$ cat src/rtl/rom_stream_reader_if.sv
// Signal bundle between rom_stream_reader and its surroundings: command, ROM port and output stream.
// master is the reader itself; slave is the environment (command source, ROM and stream sink).
interface rom_stream_reader_if #(
    parameter int DATA_WIDTH = 8,
    parameter int ADDR_WIDTH = 8
);
    logic                  start;
    logic [ADDR_WIDTH-1:0] base_addr;
    logic [ADDR_WIDTH:0]   length;
    logic                  busy;
    logic                  done;
    logic                  rom_ena;
    logic [ADDR_WIDTH-1:0] rom_addr;
    logic [DATA_WIDTH-1:0] rom_q;
    logic                  out_valid;
    logic [DATA_WIDTH-1:0] out_data;
    logic                  out_last;
    logic                  out_ready;

    modport master (
        input  start, base_addr, length, rom_q, out_ready,
        output busy, done, rom_ena, rom_addr, out_valid, out_data, out_last
    );

    modport slave (
        output start, base_addr, length, rom_q, out_ready,
        input  busy, done, rom_ena, rom_addr, out_valid, out_data, out_last
    );
endinterface

$ cat src/rtl/rom_stream_reader.sv
// Reads a run of consecutive ROM words (with address wrap) and forwards them as a valid/ready
// stream with a last marker, hiding the ROM read latency and backpressure behind a 4-entry FIFO.
module rom_stream_reader #(
    parameter int DATA_WIDTH = 8,
    parameter int ADDR_WIDTH = 8
) (
    input logic                 clk,
    input logic                 rst_n,
    rom_stream_reader_if.master bus
);
    typedef enum logic [1:0] {
        IDLE  = 2'd0,
        RUN   = 2'd1,
        DRAIN = 2'd2
    } state_t;

    state_t state;
    state_t state_next;

    logic [ADDR_WIDTH-1:0] ptr;
    logic [ADDR_WIDTH-1:0] addr_hold;
    logic [ADDR_WIDTH:0]   remaining;

    logic v1;
    logic v1_last;

    logic [DATA_WIDTH-1:0] fifo_data [4];
    logic                  fifo_last [4];
    logic [1:0]            rd_idx;
    logic [1:0]            wr_idx;
    logic [2:0]            count;

    logic done_r;
    logic done_next;
    logic load;
    logic issue;
    logic final_issue;
    logic push;
    logic pop;

    // A read is only issued if the word it returns is guaranteed a FIFO slot,
    // counting the word already in flight from the previous cycle.
    always_comb begin
        issue       = (state == RUN) && (remaining != '0) &&
                      ((count + {2'b00, v1}) < 3'd4);
        final_issue = issue && (remaining == (ADDR_WIDTH+1)'(1));
        push        = v1;
        pop         = (count != 3'd0) && bus.out_ready;
        load        = (state == IDLE) && bus.start && (bus.length != '0);
    end

    always_comb begin
        state_next = state;
        done_next  = 1'b0;
        case (state)
            IDLE: begin
                if (bus.start) begin
                    if (bus.length != '0) begin
                        state_next = RUN;
                    end else begin
                        done_next = 1'b1;
                    end
                end
            end
            RUN: begin
                if (final_issue) begin
                    state_next = DRAIN;
                end
            end
            DRAIN: begin
                // Finish on the edge that retires the last word so done lines up with busy dropping.
                if (!v1 && ((count == 3'd0) || ((count == 3'd1) && pop))) begin
                    state_next = IDLE;
                    done_next  = 1'b1;
                end
            end
            default: begin
                state_next = IDLE;
            end
        endcase
    end

    always_ff @(posedge clk) begin
        if (!rst_n) begin
            state     <= IDLE;
            done_r    <= 1'b0;
            ptr       <= '0;
            addr_hold <= '0;
            remaining <= '0;
            v1        <= 1'b0;
            v1_last   <= 1'b0;
        end else begin
            state   <= state_next;
            done_r  <= done_next;
            v1      <= issue;
            v1_last <= final_issue;
            if (load) begin
                ptr       <= bus.base_addr;
                remaining <= bus.length;
            end else if (issue) begin
                ptr       <= ptr + 1'b1;
                remaining <= remaining - 1'b1;
                addr_hold <= ptr;
            end
        end
    end

    always_ff @(posedge clk) begin
        if (!rst_n) begin
            rd_idx <= '0;
            wr_idx <= '0;
            count  <= '0;
        end else begin
            if (push) begin
                wr_idx <= wr_idx + 1'b1;
            end
            if (pop) begin
                rd_idx <= rd_idx + 1'b1;
            end
            case ({push, pop})
                2'b10:   count <= count + 3'd1;
                2'b01:   count <= count - 3'd1;
                default: count <= count;
            endcase
        end
    end

    // Storage needs no reset: the head is masked whenever the FIFO is empty.
    always_ff @(posedge clk) begin
        if (rst_n && push) begin
            fifo_data[wr_idx] <= bus.rom_q;
            fifo_last[wr_idx] <= v1_last;
        end
    end

    always_comb begin
        bus.busy      = (state != IDLE);
        bus.done      = done_r;
        bus.rom_ena   = issue;
        bus.rom_addr  = issue ? ptr : addr_hold;
        bus.out_valid = (count != 3'd0);
        bus.out_data  = '0;
        bus.out_last  = 1'b0;
        if (count != 3'd0) begin
            bus.out_data = fifo_data[rd_idx];
            bus.out_last = fifo_last[rd_idx];
        end
    end
endmodule

$ cat src/flat_wrapper.sv
// flat-port wrapper written by rule: the top's interface ports become plain ports
module rom_stream_reader_flat 
#(
    parameter int DATA_WIDTH = 8,
    parameter int ADDR_WIDTH = 8
)
  (clk, rst_n, bus_start, bus_base_addr, bus_length, bus_rom_q, bus_out_ready, bus_busy, bus_done, bus_rom_ena, bus_rom_addr, bus_out_valid, bus_out_data, bus_out_last);
  rom_stream_reader_if #(.DATA_WIDTH(DATA_WIDTH), .ADDR_WIDTH(ADDR_WIDTH)) bus_i ();
  input logic clk;
  input logic rst_n;
  input wire logic [$bits(bus_i.start)-1:0] bus_start;
  input wire logic [$bits(bus_i.base_addr)-1:0] bus_base_addr;
  input wire logic [$bits(bus_i.length)-1:0] bus_length;
  input wire logic [$bits(bus_i.rom_q)-1:0] bus_rom_q;
  input wire logic [$bits(bus_i.out_ready)-1:0] bus_out_ready;
  output wire logic [$bits(bus_i.busy)-1:0] bus_busy;
  output wire logic [$bits(bus_i.done)-1:0] bus_done;
  output wire logic [$bits(bus_i.rom_ena)-1:0] bus_rom_ena;
  output wire logic [$bits(bus_i.rom_addr)-1:0] bus_rom_addr;
  output wire logic [$bits(bus_i.out_valid)-1:0] bus_out_valid;
  output wire logic [$bits(bus_i.out_data)-1:0] bus_out_data;
  output wire logic [$bits(bus_i.out_last)-1:0] bus_out_last;
  assign bus_i.start = bus_start;
  assign bus_i.base_addr = bus_base_addr;
  assign bus_i.length = bus_length;
  assign bus_i.rom_q = bus_rom_q;
  assign bus_i.out_ready = bus_out_ready;
  assign bus_busy = bus_i.busy;
  assign bus_done = bus_i.done;
  assign bus_rom_ena = bus_i.rom_ena;
  assign bus_rom_addr = bus_i.rom_addr;
  assign bus_out_valid = bus_i.out_valid;
  assign bus_out_data = bus_i.out_data;
  assign bus_out_last = bus_i.out_last;
  rom_stream_reader #(.DATA_WIDTH(DATA_WIDTH), .ADDR_WIDTH(ADDR_WIDTH)) u_core (.clk(clk), .rst_n(rst_n), .bus(bus_i));
endmodule
$ cat config.mk
export PLATFORM = asap7
export DESIGN_NAME = rom_stream_reader_flat
export DESIGN_NICKNAME = d
export VERILOG_FILES = /design/src/rtl/rom_stream_reader_if.sv /design/src/rtl/rom_stream_reader.sv /design/src/flat_wrapper.sv
export SDC_FILE = /design/constraint.sdc
export NUM_CORES = 1
export LEC_CHECK = 0
export BUFFER_PORTS_ARGS = -buffer_cell BUFx4_ASAP7_75t_R
export CORE_MARGIN = 1
export CORE_UTILIZATION = 51
export CORNER = TC
export DETAILED_ROUTE_END_ITERATION = 10
export PLACE_DENSITY = 0.82
export SYNTH_ARGS = -nofsm -noshare
export SYNTH_HDL_FRONTEND = slang
export SYNTH_SLANG_ARGS = --single-unit
$ cat constraint.sdc
# times in ps, capacitances in fF
create_clock -name clk -period 370 [get_ports clk]
set_input_delay 18.5 -clock clk [delete_from_list [all_inputs] [get_ports clk]]
set_output_delay 18.5 -clock clk [all_outputs]
set_load 10 [all_outputs]
$ cat asap7_excerpts/config.mk
# From asap7/config.mk (excerpt)
# The design's config.mk overrides what is set with ?=.
export DONT_USE_CELLS          = *x1p*_ASAP7* *xp*_ASAP7*
export DONT_USE_CELLS          += SDF* ICG*
export IO_PLACER_H             ?= M4
export IO_PLACER_V             ?= M5
export PLACE_DENSITY ?= 0.60
export MIN_ROUTING_LAYER       ?= M2
export MIN_CLK_ROUTING_LAYER   ?= M4
export MAX_ROUTING_LAYER       ?= M7
$ cat asap7_excerpts/tech.lef
# From asap7/lef/asap7_tech_1x_201209.lef (excerpt)
LAYER M1
  TYPE ROUTING ;
  DIRECTION VERTICAL ;
  PITCH 0.036 ;
  WIDTH 0.018 ;
END M1
LAYER M2
  TYPE ROUTING ;
  DIRECTION HORIZONTAL ;
  WIDTH 0.018 ;
  PITCH 0.045 0.036 ;
END M2
LAYER M3
  TYPE ROUTING ;
  DIRECTION VERTICAL ;
  PITCH 0.036 ;
  WIDTH 0.018 ;
END M3
LAYER M4
  TYPE ROUTING ;
  DIRECTION HORIZONTAL ;
  PITCH 0.048 ;
  WIDTH 0.024 ;
END M4
LAYER M5
  TYPE ROUTING ;
  DIRECTION VERTICAL ;
  PITCH 0.048 ;
  WIDTH 0.024 ;
END M5
LAYER M6
  TYPE ROUTING ;
  DIRECTION HORIZONTAL ;
  PITCH 0.064 ;
  WIDTH 0.032 ;
END M6
LAYER M7
  TYPE ROUTING ;
  DIRECTION VERTICAL ;
  PITCH 0.064 ;
  WIDTH 0.032 ;
  TYPE ROUTING ;
  DIRECTION VERTICAL ;
END M7
# From asap7/lef/asap7sc7p5t_28_R_1x_220121a.lef (excerpt)
SITE asap7sc7p5t
  CLASS CORE ;
  SIZE 0.054 BY 0.270 ;
END asap7sc7p5t
$ cat asap7_excerpts/setRC.tcl
# From asap7/setRC.tcl (excerpt)
# kohm/um and fF/um, for estimates until the routed wires are extracted.
set_layer_rc -layer M2 -resistance 4.62311E-02 -capacitance 1.84542E-01
set_layer_rc -layer M3 -resistance 3.63251E-02 -capacitance 1.53955E-01
set_layer_rc -layer M4 -resistance 2.03083E-02 -capacitance 1.89434E-01
set_layer_rc -layer M5 -resistance 1.93005E-02 -capacitance 1.71593E-01
set_layer_rc -layer M6 -resistance 1.18619E-02 -capacitance 1.76146E-01
set_layer_rc -layer M7 -resistance 1.25311E-02 -capacitance 1.47030E-01
set_wire_rc -signal -resistance 3.23151E-02 -capacitance 1.73323E-01
set_wire_rc -clock -resistance 5.13971E-02 -capacitance 1.44549E-01
$ cat asap7_excerpts/cells.lib
/* An excerpt, not the whole library; the values are those that the flow read. It holds, for a
   selection of cell families, the type with the most instances after synthesis of the first run.
   Some cells of the worst setup path after layout of the first run are included. Delay tables are
   given for some arcs of that path, cut to the rows and columns near its slews and loads. Where
   several tables fit an arc's edges, the slowest sets its delay; tables that set no delay on this
   path are left out. Units and nominal conditions, the same in each file, are given once.
   Everything else is left out. */
/* asap7/lib/NLDM/asap7sc7p5t_AO_RVT_TT_nldm_211120.lib.gz */
library (asap7sc7p5t_AO_RVT_TT_nldm_211120) {
  delay_model : table_lookup;
  capacitive_load_unit (1,ff);
  leakage_power_unit : "1pW";
  time_unit : "1ps";
  voltage_unit : "1V";
  input_threshold_pct_fall : 50;
  input_threshold_pct_rise : 50;
  nom_temperature : 25;
  nom_voltage : 0.7;
  output_threshold_pct_fall : 50;
  output_threshold_pct_rise : 50;
  slew_lower_threshold_pct_fall : 10;
  slew_lower_threshold_pct_rise : 10;
  slew_upper_threshold_pct_fall : 90;
  slew_upper_threshold_pct_rise : 90;
  operating_conditions (PVT_0P7V_25C) {
    process : 1;
    temperature : 25;
    voltage : 0.7;
  }
  lu_table_template (delay_template_7x7_x1) {
    variable_1 : input_net_transition;
    variable_2 : total_output_net_capacitance;
  }
  cell (AOI21x1_ASAP7_75t_R) {
    area : 0.11664;
    pin (Y) {
      direction : output;
      function : "(!A1 * !B) + (!A2 * !B)";
      timing () {
        related_pin : "B";
        timing_sense : negative_unate;
        timing_type : combinational;
        when : "(A1 * !A2)";
        cell_fall (delay_template_7x7_x1) {
          index_1 ("10, 20");
          index_2 ("0.36, 0.72");
          values ( \
            "7.20458, 8.33107", \
            "9.29622, 10.8268" \
          );
        }
      }
    }
    pin (A1) {
      direction : input;
      capacitance : 1.11252;
    }
    pin (A2) {
      direction : input;
      capacitance : 0.963289;
    }
    pin (B) {
      direction : input;
      capacitance : 1.13437;
    }
  }
}
/* asap7/lib/NLDM/asap7sc7p5t_INVBUF_RVT_TT_nldm_220122.lib.gz */
library (asap7sc7p5t_INVBUF_RVT_TT_nldm_211120) {
  lu_table_template (delay_template_7x7_x1) {
    variable_1 : input_net_transition;
    variable_2 : total_output_net_capacitance;
  }
  cell (BUFx4_ASAP7_75t_R) {
    area : 0.10206;
    pin (Y) {
      direction : output;
      function : "A";
      timing () {
        related_pin : "A";
        timing_sense : positive_unate;
        timing_type : combinational;
        cell_fall (delay_template_7x7_x1) {
          index_1 ("5, 10, 20");
          index_2 ("5.76, 11.52");
          values ( \
            "29.8807, 35.8191", \
            "31.5193, 37.4587", \
            "35.1102, 41.0524" \
          );
        }
      }
    }
    pin (A) {
      direction : input;
      capacitance : 0.538751;
    }
  }
  cell (INVx1_ASAP7_75t_R) {
    area : 0.04374;
    leakage_power () {
      value : 51.1588;
    }
    pin (Y) {
      direction : output;
      function : "!A";
    }
    pin (A) {
      direction : input;
      capacitance : 0.619928;
    }
  }
  cell (INVx5_ASAP7_75t_R) {
    area : 0.10206;
    pin (Y) {
      direction : output;
      function : "!A";
      timing () {
        related_pin : "A";
        timing_sense : negative_unate;
        timing_type : combinational;
        cell_rise (delay_template_7x7_x1) {
          index_1 ("10, 20, 40");
          index_2 ("5.76, 11.52, 23.04");
          values ( \
            "10.3003, 14.9342, 24.1647", \
            "13.6322, 18.6898, 27.8159", \
            "18.4145, 25.2708, 35.5422" \
          );
        }
      }
    }
    pin (A) {
      direction : input;
      capacitance : 2.90749;
    }
  }
}
/* asap7/lib/NLDM/asap7sc7p5t_OA_RVT_TT_nldm_211120.lib.gz */
library (asap7sc7p5t_OA_RVT_TT_nldm_211120) {
  cell (OA21x2_ASAP7_75t_R) {
    area : 0.10206;
    leakage_power () {
      value : 177.822;
    }
    pin (Y) {
      direction : output;
      function : "(A1 * B) + (A2 * B)";
    }
    pin (A1) {
      direction : input;
      capacitance : 0.554684;
    }
    pin (A2) {
      direction : input;
      capacitance : 0.584891;
    }
    pin (B) {
      direction : input;
      capacitance : 0.572654;
    }
  }
}
/* asap7/lib/NLDM/asap7sc7p5t_SEQ_RVT_TT_nldm_220123.lib */
library (asap7sc7p5t_SEQ_RVT_TT_nldm_220123) {
  lu_table_template (delay_template_7x7) {
    variable_1 : input_net_transition;
    variable_2 : total_output_net_capacitance;
  }
  cell (DFFHQNx1_ASAP7_75t_R) {
    area : 0.2916;
    leakage_power () {
      value : 229.737;
    }
    pin (QN) {
      direction : output;
      function : "IQN";
      timing () {
        related_pin : "CLK";
        timing_sense : non_unate;
        timing_type : rising_edge;
        cell_fall (delay_template_7x7) {
          index_1 ("10, 20, 40");
          index_2 ("1.44, 2.88");
          values ( \
            "52.3665, 60.6831", \
            "55.6394, 63.9543", \
            "61.2689, 69.5821" \
          );
        }
      }
    }
    pin (CLK) {
      direction : input;
      capacitance : 0.474736;
    }
    pin (D) {
      direction : input;
      capacitance : 0.558822;
    }
    ff (IQN,IQNN) {
      clocked_on : "CLK";
      next_state : "!D";
    }
  }
}
/* asap7/lib/NLDM/asap7sc7p5t_SIMPLE_RVT_TT_nldm_211120.lib.gz */
library (asap7sc7p5t_SIMPLE_RVT_TT_nldm_211120) {
  lu_table_template (delay_template_7x7_x1) {
    variable_1 : input_net_transition;
    variable_2 : total_output_net_capacitance;
  }
  cell (AND5x1_ASAP7_75t_R) {
    area : 0.11664;
    pin (Y) {
      direction : output;
      function : "(A * B * C * D * E)";
      timing () {
        related_pin : "E";
        timing_sense : positive_unate;
        timing_type : combinational;
        cell_fall (delay_template_7x7_x1) {
          index_1 ("20, 40");
          index_2 ("5.76, 11.52, 23.04");
          values ( \
            "45.1237, 64.0465, 101.53", \
            "52.0948, 71.025, 108.492" \
          );
        }
      }
    }
    pin (A) {
      direction : input;
      capacitance : 0.515454;
    }
    pin (B) {
      direction : input;
      capacitance : 0.467662;
    }
    pin (C) {
      direction : input;
      capacitance : 0.466734;
    }
    pin (D) {
      direction : input;
      capacitance : 0.468173;
    }
    pin (E) {
      direction : input;
      capacitance : 0.505024;
    }
  }
  cell (NAND2x1_ASAP7_75t_R) {
    area : 0.08748;
    leakage_power () {
      value : 91.2355;
    }
    pin (Y) {
      direction : output;
      function : "(!A) + (!B)";
    }
    pin (A) {
      direction : input;
      capacitance : 0.990183;
    }
    pin (B) {
      direction : input;
      capacitance : 0.990331;
    }
  }
  cell (OR3x2_ASAP7_75t_R) {
    area : 0.10206;
    pin (Y) {
      direction : output;
      function : "(A) + (B) + (C)";
      timing () {
        related_pin : "C";
        timing_sense : positive_unate;
        timing_type : combinational;
        cell_fall (delay_template_7x7_x1) {
          index_1 ("10, 20, 40");
          index_2 ("1.44, 2.88, 5.76, 11.52");
          values ( \
            "36.1763, 40.3225, 46.9183, 57.9874", \
            "38.1917, 42.3487, 48.9779, 60.0371", \
            "42.0813, 46.2295, 52.843, 63.8436" \
          );
        }
      }
    }
    pin (A) {
      direction : input;
      capacitance : 0.59146;
    }
    pin (B) {
      direction : input;
      capacitance : 0.551112;
    }
    pin (C) {
      direction : input;
      capacitance : 0.58047;
    }
  }
}
# Word level (Yosys, flattened, before mapping)

Memory sizes are Yosys's and may differ from the RTL's. A register that Yosys moved wholly into a read port is not among the register bits.
Cells that the tools add are included.

Reductions and logical operators: 20
Order comparisons: 1
Add/sub/neg operators: 7
Mux-type cells: 23
Equal/unequal tests: 10

Operators by type and width:

| kind                                                   | count |
|---|---|
| two-way mux 8 bit                                      | 4 |
| two-way mux 9 bit                                      | 2 |
| nonzero test 9 bit                                     | 2 |
| two-way mux 2 bit                                      | 8 |
| equality test 9 x 1 -> 1 bit (second input constant)   | 1 |
| logical AND 1 bit                                      | 9 |
| subtractor 9 x 1 -> 9 bit (second input constant)      | 1 |
| adder 8 x 1 -> 8 bit (second input constant)           | 1 |
| two-way mux 1 bit                                      | 6 |
| case mux 2 bit (3 select lines)                        | 1 |
| case mux 3 bit (2 select lines)                        | 1 |
| nonzero test 2 bit                                     | 3 |
| adder 2 x 1 -> 2 bit (second input constant)           | 2 |
| equality test 2 x 1 -> 1 bit (second input constant)   | 2 |
| equality test 2 bit (second input constant)            | 2 |
| inequality test 2 x 1 -> 1 bit (second input constant) | 2 |
| inequality test 2 bit (second input constant)          | 2 |
| AND reduction 4 bit                                    | 1 |
| adder 3 x 1 -> 3 bit                                   | 1 |
| adder 3 x 1 -> 3 bit (second input constant)           | 1 |
| equality test 3 x 1 -> 1 bit (second input constant)   | 1 |
| logical NOT 3 bit                                      | 1 |
| < comparator 3 bit (second input constant)             | 1 |
| nonzero test 3 bit                                     | 1 |
| 5 further kinds                                        | 5 |

Output and inout bits: 21
Logic and storage cells: 73
Memories: 2
Memory bits (writable): 36
Bits in registers: 37

Memories:

| name             | words | width | rd ports | clocked after memory_dff | write ports | line                    | text |
|---|---|---|---|---|---|---|---|
| u_core.fifo_data | 4     | 8     | 1        | 1                        | 1           | rom_stream_reader.sv:27 | `logic [DATA_WIDTH-1:0] fifo_data [4];` |
| u_core.fifo_last | 4     | 1     | 1        | 1                        | 1           | rom_stream_reader.sv:28 | `logic fifo_last [4];` |

# Longest topological paths before layout

Gate-level depths: netlist of the first run.

Depth after elaboration: 7
Mapped depth: 8
Depth with buffers taken out: 6

# Worst setup path before layout of the first run

No wires, ideal clock.

Path kind: register -> output
From: register u_core.remaining[1]
To: output port bus_rom_addr[0]
Path buffers: 2
Cell stages (with the launch flop): 9
Setup slack: 55.1 ps
Arrival: 296.4 ps
Path through: DFFHQNx1 -> AND4x1 -> BUFx2 -> AND2x2 -> OR3x2 -> INVx5 -> BUFx6f -> AND2x2 -> AOI21x1

Word-level cells in the longest chain between the ends: 4

Ends and longest elaborated chain:

| element                         | line                     | text |
|---|---|---|
| from (decl)                     | rom_stream_reader.sv:22  | `logic [ADDR_WIDTH:0] remaining;` |
| from (signal assigned)          | rom_stream_reader.sv:99  | `remaining <= bus.length;` |
| from (signal assigned)          | rom_stream_reader.sv:102 | `remaining <= remaining - 1'b1;` |
| nonzero test 9 bit              | rom_stream_reader.sv:44  | `issue = (state == RUN) && (remaining != '0) &&` |
| logical AND 1 bit (2 in series) | rom_stream_reader.sv:44  |  |
| net bus_rom_ena                 | flat_wrapper.sv:18       | `output wire logic [$bits(bus_i.rom_ena)-1:0] bus_rom_ena;` |
| two-way mux 8 bit               | rom_stream_reader.sv:140 | `bus.rom_addr = issue ? ptr : addr_hold;` |
| to (decl)                       | flat_wrapper.sv:19       | `output wire logic [$bits(bus_i.rom_addr)-1:0] bus_rom_addr;` |

The timed path passes the listed nets, and every way through them passes these cells.

# Worst setup path after layout of the first run

From: register u_core.remaining[7]
To: output port bus_rom_addr[0]

Word-level cells in the longest chain between the ends: 4

Ends and longest elaborated chain:

| element                         | line |
|---|---|
| nonzero test 9 bit              | rom_stream_reader.sv:44 |
| logical AND 1 bit (2 in series) | rom_stream_reader.sv:44 |
| two-way mux 8 bit               | rom_stream_reader.sv:140 |

Every way passes these cells.

# Use of the excerpt's cells after synthesis of the first run

Cells by type:

| cell type                     | count | area of all instances (µm²) |
|---|---|---|
| DFFHQNx1                      | 75    | 21.870 |
| INVx1                         | 47    | 2.056 |
| NAND2x1                       | 37    | 3.237 |
| OA21x2                        | 35    | 3.572 |
| AOI21x1                       | 15    | 1.750 |
| AND5x1                        | 4     | 0.467 |
| INVx5                         | 1     | 0.102 |
| OR3x2                         | 1     | 0.102 |
| types not in the excerpt (22) | 219   | 22.497 |
| all cells                     | 434   | 55.652 |

# Cell delays on the worst setup path of the routed design of the first run

Extracted parasitics: loads include the wires, and delays are computed at the effective capacitance, not at the whole load.

Path kind: register -> output
Launch clock arrival: 64.4 ps

Arcs:

| cell type | timing arc | transitions  | wire delay to the input (ps) | input transition (ps) | fanout | load (fF) | arc delay (ps) | arrival at the output (ps) |
|---|---|---|---|---|---|---|---|---|
| DFFHQNx1  | CLK to QN  | rise to fall | 0.0                          | 37.1                  | 3      | 2.31      | 65.3           | 129.7 |
| AND5x1    | E to Y     | fall to fall | 0.3                          | 31.7                  | 3      | 2.85      | 39.5           | 169.4 |
| AND2x4    | B to Y     | fall to fall | 0.3                          | 24.2                  | 7      | 4.63      | 26.5           | 196.3 |
| OR3x2     | C to Y     | fall to fall | 0.7                          | 13.6                  | 3      | 4.90      | 45.6           | 242.5 |
| INVx5     | A to Y     | fall to rise | 0.3                          | 27.7                  | 14     | 9.76      | 18.6           | 261.4 |
| AND2x2    | B to Y     | rise to rise | 2.4                          | 26.6                  | 2      | 2.17      | 27.6           | 291.3 |
| AOI21x1   | B to Y     | rise to fall | 0.1                          | 16.1                  | 1      | 0.67      | 9.6            | 301.1 |
| BUFx4     | A to Y     | fall to fall | 0.1                          | 15.4                  | 1      | 10.17     | 37.6           | 338.7 |

Arrival: 339.5 ps
Data required time: 351.5 ps
Setup slack: 12.0 ps

==> results of run 1 <==
==> flip-flops by register name (all words and copies together) (netlist names), named ones only <==
signal,cells
u_core.addr_hold,8
u_core.bus.done,1
u_core.count,3
u_core.fifo_data,32
u_core.fifo_last,4
u_core.ptr,8
u_core.push,1
u_core.rd_idx,2
u_core.remaining,9
u_core.state,2
u_core.v1_last,1
u_core.wr_idx,2
==> repair_timing <==
item | 4_1_cts | 5_1_grt
hold buffers | 32 | 4
endpoints found under the hold margin | 48 | 6
endpoints found under the setup margin | 8 | 8
gates cloned | 1 | 0
setup buffers | 5 | 5
pin swaps | 2 | 3
gates resized for setup | 3 | 1
==> cells by family after synthesis <==
logic type / count (synthesis) / share of synthesized area
simple gates: 144 / 0.238
compound gates: 130 / 0.263
buf+inv: 77 / 0.0833
flops: 75 / 0.393
xor+xnor: 8 / 0.0233
==> synthesized netlist by cell type, types with 6 or more instances <==
library cell,number
OR3x1,10
OA211x2,23
DFFHQNx1,75
AO32x1,10
AND2x2,22
NOR2x1,32
NAND2x1,37
OA21x2,35
AND4x1,11
AOI211x1,10
AOI21x1,15
AO21x1,26
OR4x1,10
INVx1,47
XNOR2x2,6
AND3x1,13
BUFx2,24
==> cell type report <==
class / instances / share of cell area
Sequential cell: 75 / 0.331
Timing Repair Buffer: 103 / 0.140
Clock inverter: 1 / 0.00110
Tap cell: 76 / 0.0335
Clock buffer: 14 / 0.0194
Multi-Input combinational cell: 282 / 0.442
Inverter: 48 / 0.0326
Timing Repair inverter: 1 / 0.000882
==> worst max-delay path, delay by kind of cell, from the launching register on <==
| family | cells | cell delay, ps |
|---|---|---|
| compound gates | 1 | 10 |
| buf+inv | 2 | 56 |
| flops | 1 | 65 |
| simple gates | 4 | 139 |
==> worst min-delay path by stage <==
stage	start	endpoint	slack, ps	cells after the start
2_1_floorplan	bus_rom_q[0]	u_core.fifo_data[0][0]$_DFFE_PP_	27	1
3_3_place_gp	bus_rom_q[1]	u_core.fifo_data[0][1]$_DFFE_PP_	54	2
3_5_place_dp	bus_rom_q[3]	u_core.fifo_data[1][3]$_DFFE_PP_	54	2
4_1_cts	bus_base_addr[1]	u_core.ptr[1]$_SDFFE_PN0P_	0.1	3
5_1_grt	bus_out_ready	u_core.count[1]$_SDFFE_PN0P_	4	4
6_report	bus_out_ready	u_core.count[1]$_SDFFE_PN0P_	8	4
==> stage by stage <==
| step | cell area (sq um) | cells | worst slack, ps |
|---|---|---|---|
| after floorplan | 55.7 | 434 | 55.1 |
| after global placement | 61.1 | 538 | 54.9 |
| after detailed placement | 61.1 | 538 | 49.8 |
| after CTS | 65.3 | 591 | 1.87 |
| after global routing | 66.1 | 600 | 0.104 |
| final | 66.1 | 600 | 12.0 |
==> routing by layer <==
layer	share of wire	global-route usage
M7	0	0
M6	0	0
M5	0.027	0.0278
M4	0.098	0.0282
M3	0.52	0.184
M2	0.36	0.173
==> report_power, final <==
part           leakage (uW)  switching (uW)  total (uW)  internal [uW]
logic                0.0406             149         294            146
clock network       0.00151            79.6         135           55.8
registers            0.0167            34.2         336            302
total                0.0589             263         766            504
==> flow_summary.json, run 1 <==
{
  "critPathLaunchType": "flip-flop",
  "num_rows": 38,
  "cts.clk_slew.worst_paths_ps": 37,
  "drtPass1Iterations": 4,
  "wl_um": 1040,
  "area_growth_syn_to_layout_pct": 18.8,
  "grt_setup_unrepaired": "no",
  "cts_tree": "built",
  "crit_end": "bus_rom_addr[0]",
  "power_uw": 766,
  "layout.nets": 549,
  "cp_cell_sequence": "AND5x1 -> AND2x4 -> OR3x2 -> INVx5 -> AND2x2 -> AOI21x1 -> BUFx4",
  "die_y_um": 12.4,
  "power_density_mw_per_mm2": 11600,
  "yosys.area.top_type": "DFFHQNx1",
  "crit_required_ps": 352,
  "r2r-start": "u_core.remaining[7]$_SDFFE_PN0P_",
  "synth-seq-cells": 75,
  "crit_path_end_kind": "output pin",
  "final_util": 0.622,
  "grt_max_degree": 37,
  "max_cap_violations": 0,
  "worst_pin_slew_ps": 169,
  "startpoint": "u_core.remaining[7]$_SDFFE_PN0P_",
  "synth_seq_area_share": 0.393,
  "min_period_ps": 358,
  "gp_congestion": 0.505,
  "grt_pass1_vias": 3960,
  "reg2regPathDepth": 7,
  "synthDistinctLibCells": 30,
  "port-buffer-count": 49,
  "synth_fp_nets": 463,
  "hold_class": "in -> reg",
  "finalHoldViolations": 0,
  "synthesis.area_sq_um": 55.7,
  "synth-async-reset-ratio": 0,
  "cts-root-buf": "BUFx2",
  "drc": 0,
  "max_slew_margin": 0.472,
  "synthTopCellsByArea": "DFFHQNx1 39%, OA21x2 6.4%, NAND2x1 5.8%",
  "layout_commonest_cell": "DFFHQNx1",
  "avgRoutedWirePerCell_um": 1.73,
  "worst_path_max_delay_cell": "DFFHQNx1",
  "ant_nets": 0,
  "cts_buffers": 9,
  "io_pins": 50,
  "clk_latency_ps": 65,
  "routed-via-count": 4084,
  "outcome": "finished clean",
  "r2r_setup_slack_ps": 74,
  "path_max_fanout": 14,
  "ys.flop_type": "DFFHQNx1",
  "fmax_ghz": 2.79,
  "postSynthCellCount": 434,
  "die_area_sq_um": 155,
  "dpl.hpwl_um": 698,
  "r2r_end": "u_core.ptr[4]$_SDFFE_PN0P_",
  "dr.first_iter.drc_count": 40,
  "fin_crit_sh": 0.968,
  "grt_use_total": 0.0850,
  "finalHoldWorstSlack_ps": 8.18,
  "wl_m3_um": 537,
  "seqCellArea_sq_um": 21.9,
  "drive_above_1_share": 0.408,
  "leakage_uw": 0.0589,
  "syn_avg_cell_area_sq_um": 0.128,
  "diodes": 0,
  "cp.arrival_ps": 340,
  "finalClockSkew_ps": 6.65,
  "via_per_inst": 6.81,
  "cts.path.max_buffers": 2,
  "initial_utilization": 0.523,
  "clock_sinks": 75,
  "peakVddDrop_mv": 4.92,
  "htreeDepth": 3,
  "tns_ps": 0,
  "maxSlewViolCount": 0,
  "m4_length_um": 102,
  "synth_top_area_frac": 0.393,
  "wl_m2_um": 372,
  "yosysWarnings": 1,
  "coreArea_sq_um": 106,
  "fillers": 564,
  "grt_pass1_wl_um": 1720,
  "finalSetupViolations": 0,
  "critical_path.max_stage_delay_ps": 65,
  "critPathKind": "reg -> out",
  "final_cell_mix": "75 x DFFHQNx1, 49 x BUFx4, 48 x BUFx2",
  "multi_input_area_sq_um": 29.2,
  "die_width_um": 12.4,
  "overflow": 0
}
Note: power is estimated with default switching activity, not from simulation.
==> run 2, diff against run 1 <==
--- a/config.mk
+++ b/config.mk
@@ -5,6 +5,7 @@
 export SDC_FILE = /design/constraint.sdc
 export NUM_CORES = 1
 export LEC_CHECK = 0
+export ABC_AREA = 1
 export BUFFER_PORTS_ARGS = -buffer_cell BUFx4_ASAP7_75t_R
 export CORE_MARGIN = 1
 export CORE_UTILIZATION = 51
==> flow_summary.json, run 2 <==
{
  "maxSlewViolCount": 0,
  "die_y_um": 12.5,
  "path_common_cell": "NAND2x2",
  "synth-async-reset-ratio": 0,
  "diodes": 0,
  "cts_buffers": 9,
  "cts_tree": "built",
  "reg2regPathDepth": 8,
  "final_cells": 627,
  "synth_common_cells": "75 x DFFHQNx1, 67 x AO21x1, 55 x NAND2x1",
  "gp_congestion": 0.536,
  "die_width_um": 12.5,
  "syn_avg_cell_area_sq_um": 0.129,
  "cts.clk_slew.worst_paths_ps": 39,
  "initial_utilization": 0.528,
  "place_ws_ps": 42.2,
  "critPathKind": "reg -> out",
  "grt_pass1_vias": 4050,
  "critical_path.max_stage_delay_ps": 70,
  "synthTopCellsByArea": "DFFHQNx1 39%, AO21x1 10%, NAND2x1 8.5%",
  "finalSetupViolations": 0,
  "regMostFlops": "u_core.fifo_data",
  "clk_latency_ps": 66,
  "path_max_fanout": 13,
  "crit_path_end_kind": "output pin",
  "peakVddDrop_mv": 7.32,
  "die_area_sq_um": 157,
  "fillers": 526,
  "r2r_setup_slack_ps": 75,
  "leakage_uw": 0.0608,
  "routed-via-count": 4028,
  "synth_top_area_frac": 0.385,
  "hold_class": "in -> reg",
  "cts-root-buf": "BUFx2",
  "num_rows": 38,
  "port-buffer-count": 49,
  "synthDistinctLibCells": 28,
  "finalClockSkew_ps": 5.89,
  "avgRoutedWirePerCell_um": 1.64,
  "cp.depth": 8,
  "io_pins": 50,
  "yosys.area.top_type": "DFFHQNx1",
  "grt_pass1_wl_um": 1760,
  "cp_cell_sequence": "NAND2x2 -> NOR2x2 -> NAND3x2 -> NAND2x2 -> BUFx6f -> OR2x6 -> NAND2x2 -> BUFx4",
  "dp.cells": 547,
  "htreeDepth": 3,
  "grt_use_total": 0.0830,
  "cts.path.max_buffers": 2,
  "clock_sinks": 75,
  "drtPass1Iterations": 3,
  "min_period_ps": 356,
  "postSynthCellCount": 440,
  "ys.flop_type": "DFFHQNx1",
  "worst_path_max_delay_cell": "DFFHQNx1",
  "yosysWarnings": 1,
  "critPathBufInv": 2,
  "dpl.hpwl_um": 690,
  "fin_crit_sh": 0.961,
  "path_delay_family": "simple AND/OR/NAND/NOR gates",
  "timing.final.ws_setup_ps": 14.4,
  "layout.nets": 575,
  "critPathLaunchType": "flip-flop",
  "final_cell_mix": "74 x DFFHQNx1, 67 x AO21x1, 55 x NAND2x1, 55 x BUFx2, 49 x BUFx4",
  "reg_top3": "u_core.fifo_data (32), u_core.remaining (9)",
  "ant_nets": 0,
  "via_per_inst": 6.42,
  "synthesis.area_sq_um": 56.7,
  "crit_required_ps": 352,
  "grt_max_degree": 27,
  "largest_reg_flops": 32,
  "drive_above_1_share": 0.365,
  "overflow": 0,
  "finalInstanceArea_sq_um": 69.4,
  "cp.arrival_ps": 337,
  "hold_depth": 4,
  "worst_pin_slew_ps": 185,
  "fmax_ghz": 2.81,
  "synth_most_common_cell": "DFFHQNx1",
  "synth-seq-cells": 75,
  "tns_ps": 0,
  "outcome": "finished clean",
  "grt_setup_unrepaired": "no",
  "max_slew_margin": 0.423,
  "max_cap_violations": 0,
  "power_uw": 1170,
  "finalHoldViolations": 0,
  "synth_fp_nets": 469,
  "area_growth_syn_to_layout_pct": 22.3,
  "coreArea_sq_um": 107,
  "dr.first_iter.drc_count": 100,
  "power_density_mw_per_mm2": 16900,
  "wl_um": 1030,
  "place_area_sq_um": 62.1,
  "synth_seq_area_share": 0.385,
  "layout_commonest_cell": "DFFHQNx1",
  "drc": 0
}
[run 2: layout make-up]
| cell class | count | area (sq um) | share of cell area |
|---|---|---|---|
| multi-input combinational | 314 | 31.7 | 0.457 |
| sequential | 75 | 21.9 | 0.315 |
| timing repair buffer | 116 | 10.3 | 0.148 |
| tap | 76 | 2.22 | 0.0319 |
| clock buffer | 13 | 1.49 | 0.0214 |
| inverter | 30 | 1.33 | 0.0191 |
| clock inverter | 3 | 0.496 | 0.00714 |
[run 2: what timing repair did]
item                                    CTS  global route
resized for setup                         3             1
hold buffers                             45             0
endpoints found under the setup margin    9             8
hold endpoints to repair                 66             0
cloned                                    1             0
pin swaps                                 4             0
setup buffers                            12             6
[run 2: worst paths after layout]
kind / from / endpoint
worst max register to register: u_core.count[0]$_SDFFE_PN0P_ / u_core.ptr[7]$_SDFFE_PN0P_
worst min register to register: u_core.addr_hold[6]$_SDFFE_PN0N_ / u_core.addr_hold[6]$_SDFFE_PN0N_
worst min-delay path: bus_length[8] / u_core.remaining[8]$_SDFFE_PN0P_
worst max-delay path: u_core.remaining[0]$_SDFFE_PN0P_ / bus_rom_addr[0]
[run 2: cell families (layout without fill, tap and decap cells)]
kind of cell / count (synthesis) / in the layout / share of synthesized area
simple gates: 166 / 167 / 0.279
compound gates: 137 / 137 / 0.245
flops: 75 / 75 / 0.385
buf+inv: 52 / 162 / 0.0617
xor+xnor: 10 / 10 / 0.0283
[run 2: worst register-to-register path, stage by stage, from the launching register on]
cell      delay [ps]
DFFHQNx1          68
NOR2x2            19
XOR2x2            40
AOI21x1           21
BUFx3             32
AOI21x1           31
BUFx3             39
AOI21x1           16
AOI21x1           13
[run 2: report_power, final]
group / total [uW] / internal [uW] / switching, uW
logic: 631 / 259 / 372
registers: 375 / 334 / 40.7
clock network: 164 / 74.7 / 89.6
total: 1170 / 668 / 503
[run 2: stage by stage]
| stage | hold slack [ps] | utilization |
|---|---|---|
| final | 9.49 | 0.646 |
| after global routing | 1.42 | 0.646 |
| after CTS | 6.67 | 0.640 |
| after detailed placement | 52.4 | 0.578 |
| after global placement | 51.8 | 0.578 |
| after floorplan | 25.5 | - |
[run 2: layer usage]
layer / wire length, um / up-vias / GRT usage / share of wire
M5: 28 / 0 / 0.0271 / 0.027
M7: 0 / - / 0 / 0
M2: 380 / 2156 / 0.167 / 0.37
M6: 0 / 0 / 0 / 0
M4: 74 / 35 / 0.0283 / 0.072
M3: 545 / 170 / 0.180 / 0.53
M1: - / 1667 / - / -
==> run 3, diff against run 2 <==
==> constraint.sdc (replaced) <==
# times in ps, capacitances in fF
create_clock -name clk -period 440 [get_ports clk]
set_input_delay 44 -clock clk [delete_from_list [all_inputs] [get_ports clk]]
set_output_delay 44 -clock clk [all_outputs]
set_load 10 [all_outputs]
==> flow_summary.json, run 3 (synthesis gave the netlist of run 2 again) <==
{
  "outcome": "finished clean",
  "reg_top3": "u_core.fifo_data (32), u_core.remaining (9)",
  "io_pins": 50,
  "dpl.hpwl_um": 681,
  "cts_buffers": 9,
  "multi_input_area_sq_um": 31.5,
  "diodes": 0,
  "place_ws_ps": 85.0,
  "crit_required_ps": 396,
  "regMostFlops": "u_core.fifo_data",
  "maxSlewViolCount": 0,
  "power_density_mw_per_mm2": 14900,
  "critPathLaunchType": "flip-flop",
  "critPathKind": "reg -> out",
  "fin_crit_sh": 0.947,
  "grt_use_total": 0.0770,
  "die_y_um": 12.5,
  "wl_m2_um": 383,
  "grt_pass1_vias": 3602,
  "cts_tree": "built",
  "clock_sinks": 75,
  "cts.path.max_buffers": 2,
  "grt_max_degree": 27,
  "avgRoutedWirePerCell_um": 1.66,
  "worst_pin_slew_ps": 186,
  "hold_depth": 3,
  "ant_nets": 0,
  "final_cell_mix": "75 x DFFHQNx1, 67 x AO21x1, 55 x NAND2x1",
  "path_max_fanout": 20,
  "peakVddDrop_mv": 8.35,
  "gp_congestion": 0.545,
  "min_period_ps": 416,
  "layout.nets": 527,
  "cts-root-buf": "BUFx2",
  "seqCellArea_sq_um": 21.9,
  "finalHoldViolations": 0,
  "port-buffer-count": 49,
  "die_width_um": 12.5,
  "cts.clk_slew.worst_paths_ps": 36,
  "drc": 0,
  "clk_latency_ps": 65,
  "leakage_uw": 0.0566,
  "num_rows": 38,
  "m4_length_um": 61,
  "fmax_ghz": 2.40,
  "die_area_sq_um": 157,
  "wl_um": 961,
  "wl_m3_um": 487,
  "routed-via-count": 3772,
  "crit_path_end_kind": "output pin",
  "cp.arrival_ps": 372,
  "htreeDepth": 3,
  "reg2regPathDepth": 8,
  "finalSetupViolations": 0,
  "tns_ps": 0,
  "r2r_setup_slack_ps": 132,
  "largest_reg_flops": 32,
  "max_slew_margin": 0.419,
  "area_growth_syn_to_layout_pct": 15.8,
  "initial_utilization": 0.528,
  "drtPass1Iterations": 3,
  "via_per_inst": 6.53,
  "layout_commonest_cell": "DFFHQNx1",
  "overflow": 0,
  "dr.first_iter.drc_count": 63,
  "max_cap_violations": 0,
  "grt_setup_unrepaired": "no",
  "drive_above_1_share": 0.299,
  "timing.final.ws_setup_ps": 23.5,
  "coreArea_sq_um": 107,
  "finalClockSkew_ps": 5.78,
  "grt_pass1_wl_um": 1620,
  "fillers": 529,
  "hold_class": "in -> reg"
}
-- run 3: timing repair --
action	in CTS	in global routing
endpoints found under the hold margin	0	34
setup buffers	0	3
gates resized for setup	0	2
setup endpoints to repair	0	8
hold buffers	0	15
-- run 3: layout make-up --
cell class,count,share of cell area
Clock buffer,14,0.0306
Clock inverter,1,0.00111
Inverter,30,0.0202
Multi-Input combinational cell,313,0.480
Sequential cell,75,0.333
Tap cell,76,0.0337
Timing Repair Buffer,69,0.101
-- run 3: metal layers --
metal  track usage  share of wire
M6               0              0
M2           0.163           0.40
M7               0              0
M5          0.0243          0.029
M3           0.161           0.51
M4          0.0260          0.063
-- run 3: report_power, final --
group	internal, uW	leakage (uW)	switching, uW
Combinational	201	0.0372	302
Clock	87.5	0.00281	69.7
Sequential	281	0.0166	39.8
-- run 3: worst max-delay path, stage by stage (launching register included) --
cell,delay (ps)
DFFHQNx1,76
INVx1,24
NAND2x1,21
NAND2x1,14
AOI21x1,39
AND2x6,53
NAND2x1,18
AND2x2,23
BUFx4,34
-- run 3: worst paths after layout --
path,startpoint,endpoint
worst max-delay path,u_core.count[2]$_SDFFE_PN0P_,bus_rom_addr[6]
worst min register to register,u_core.addr_hold[5]$_SDFFE_PN0N_,u_core.addr_hold[5]$_SDFFE_PN0N_
worst max register to register,u_core.state[0]$_SDFFE_PN0P_,u_core.ptr[7]$_SDFFE_PN0P_
worst min-delay path,bus_length[7],u_core.remaining[7]$_SDFFE_PN0P_
-- run 3: stage by stage --
step                      cells  total power [uW]  instance area (sq um)  hold WS (ps)  utilization
after global placement      545               822                   62.0          64.8        0.577
after CTS                   560               977                   64.0         0.135        0.596
after floorplan             440               741                   56.7          51.0            -
after global routing        578              1010                   65.7         0.987        0.611
after detailed placement    545               827                   62.0          65.1        0.577
final                       578               982                   65.7          9.55        0.611
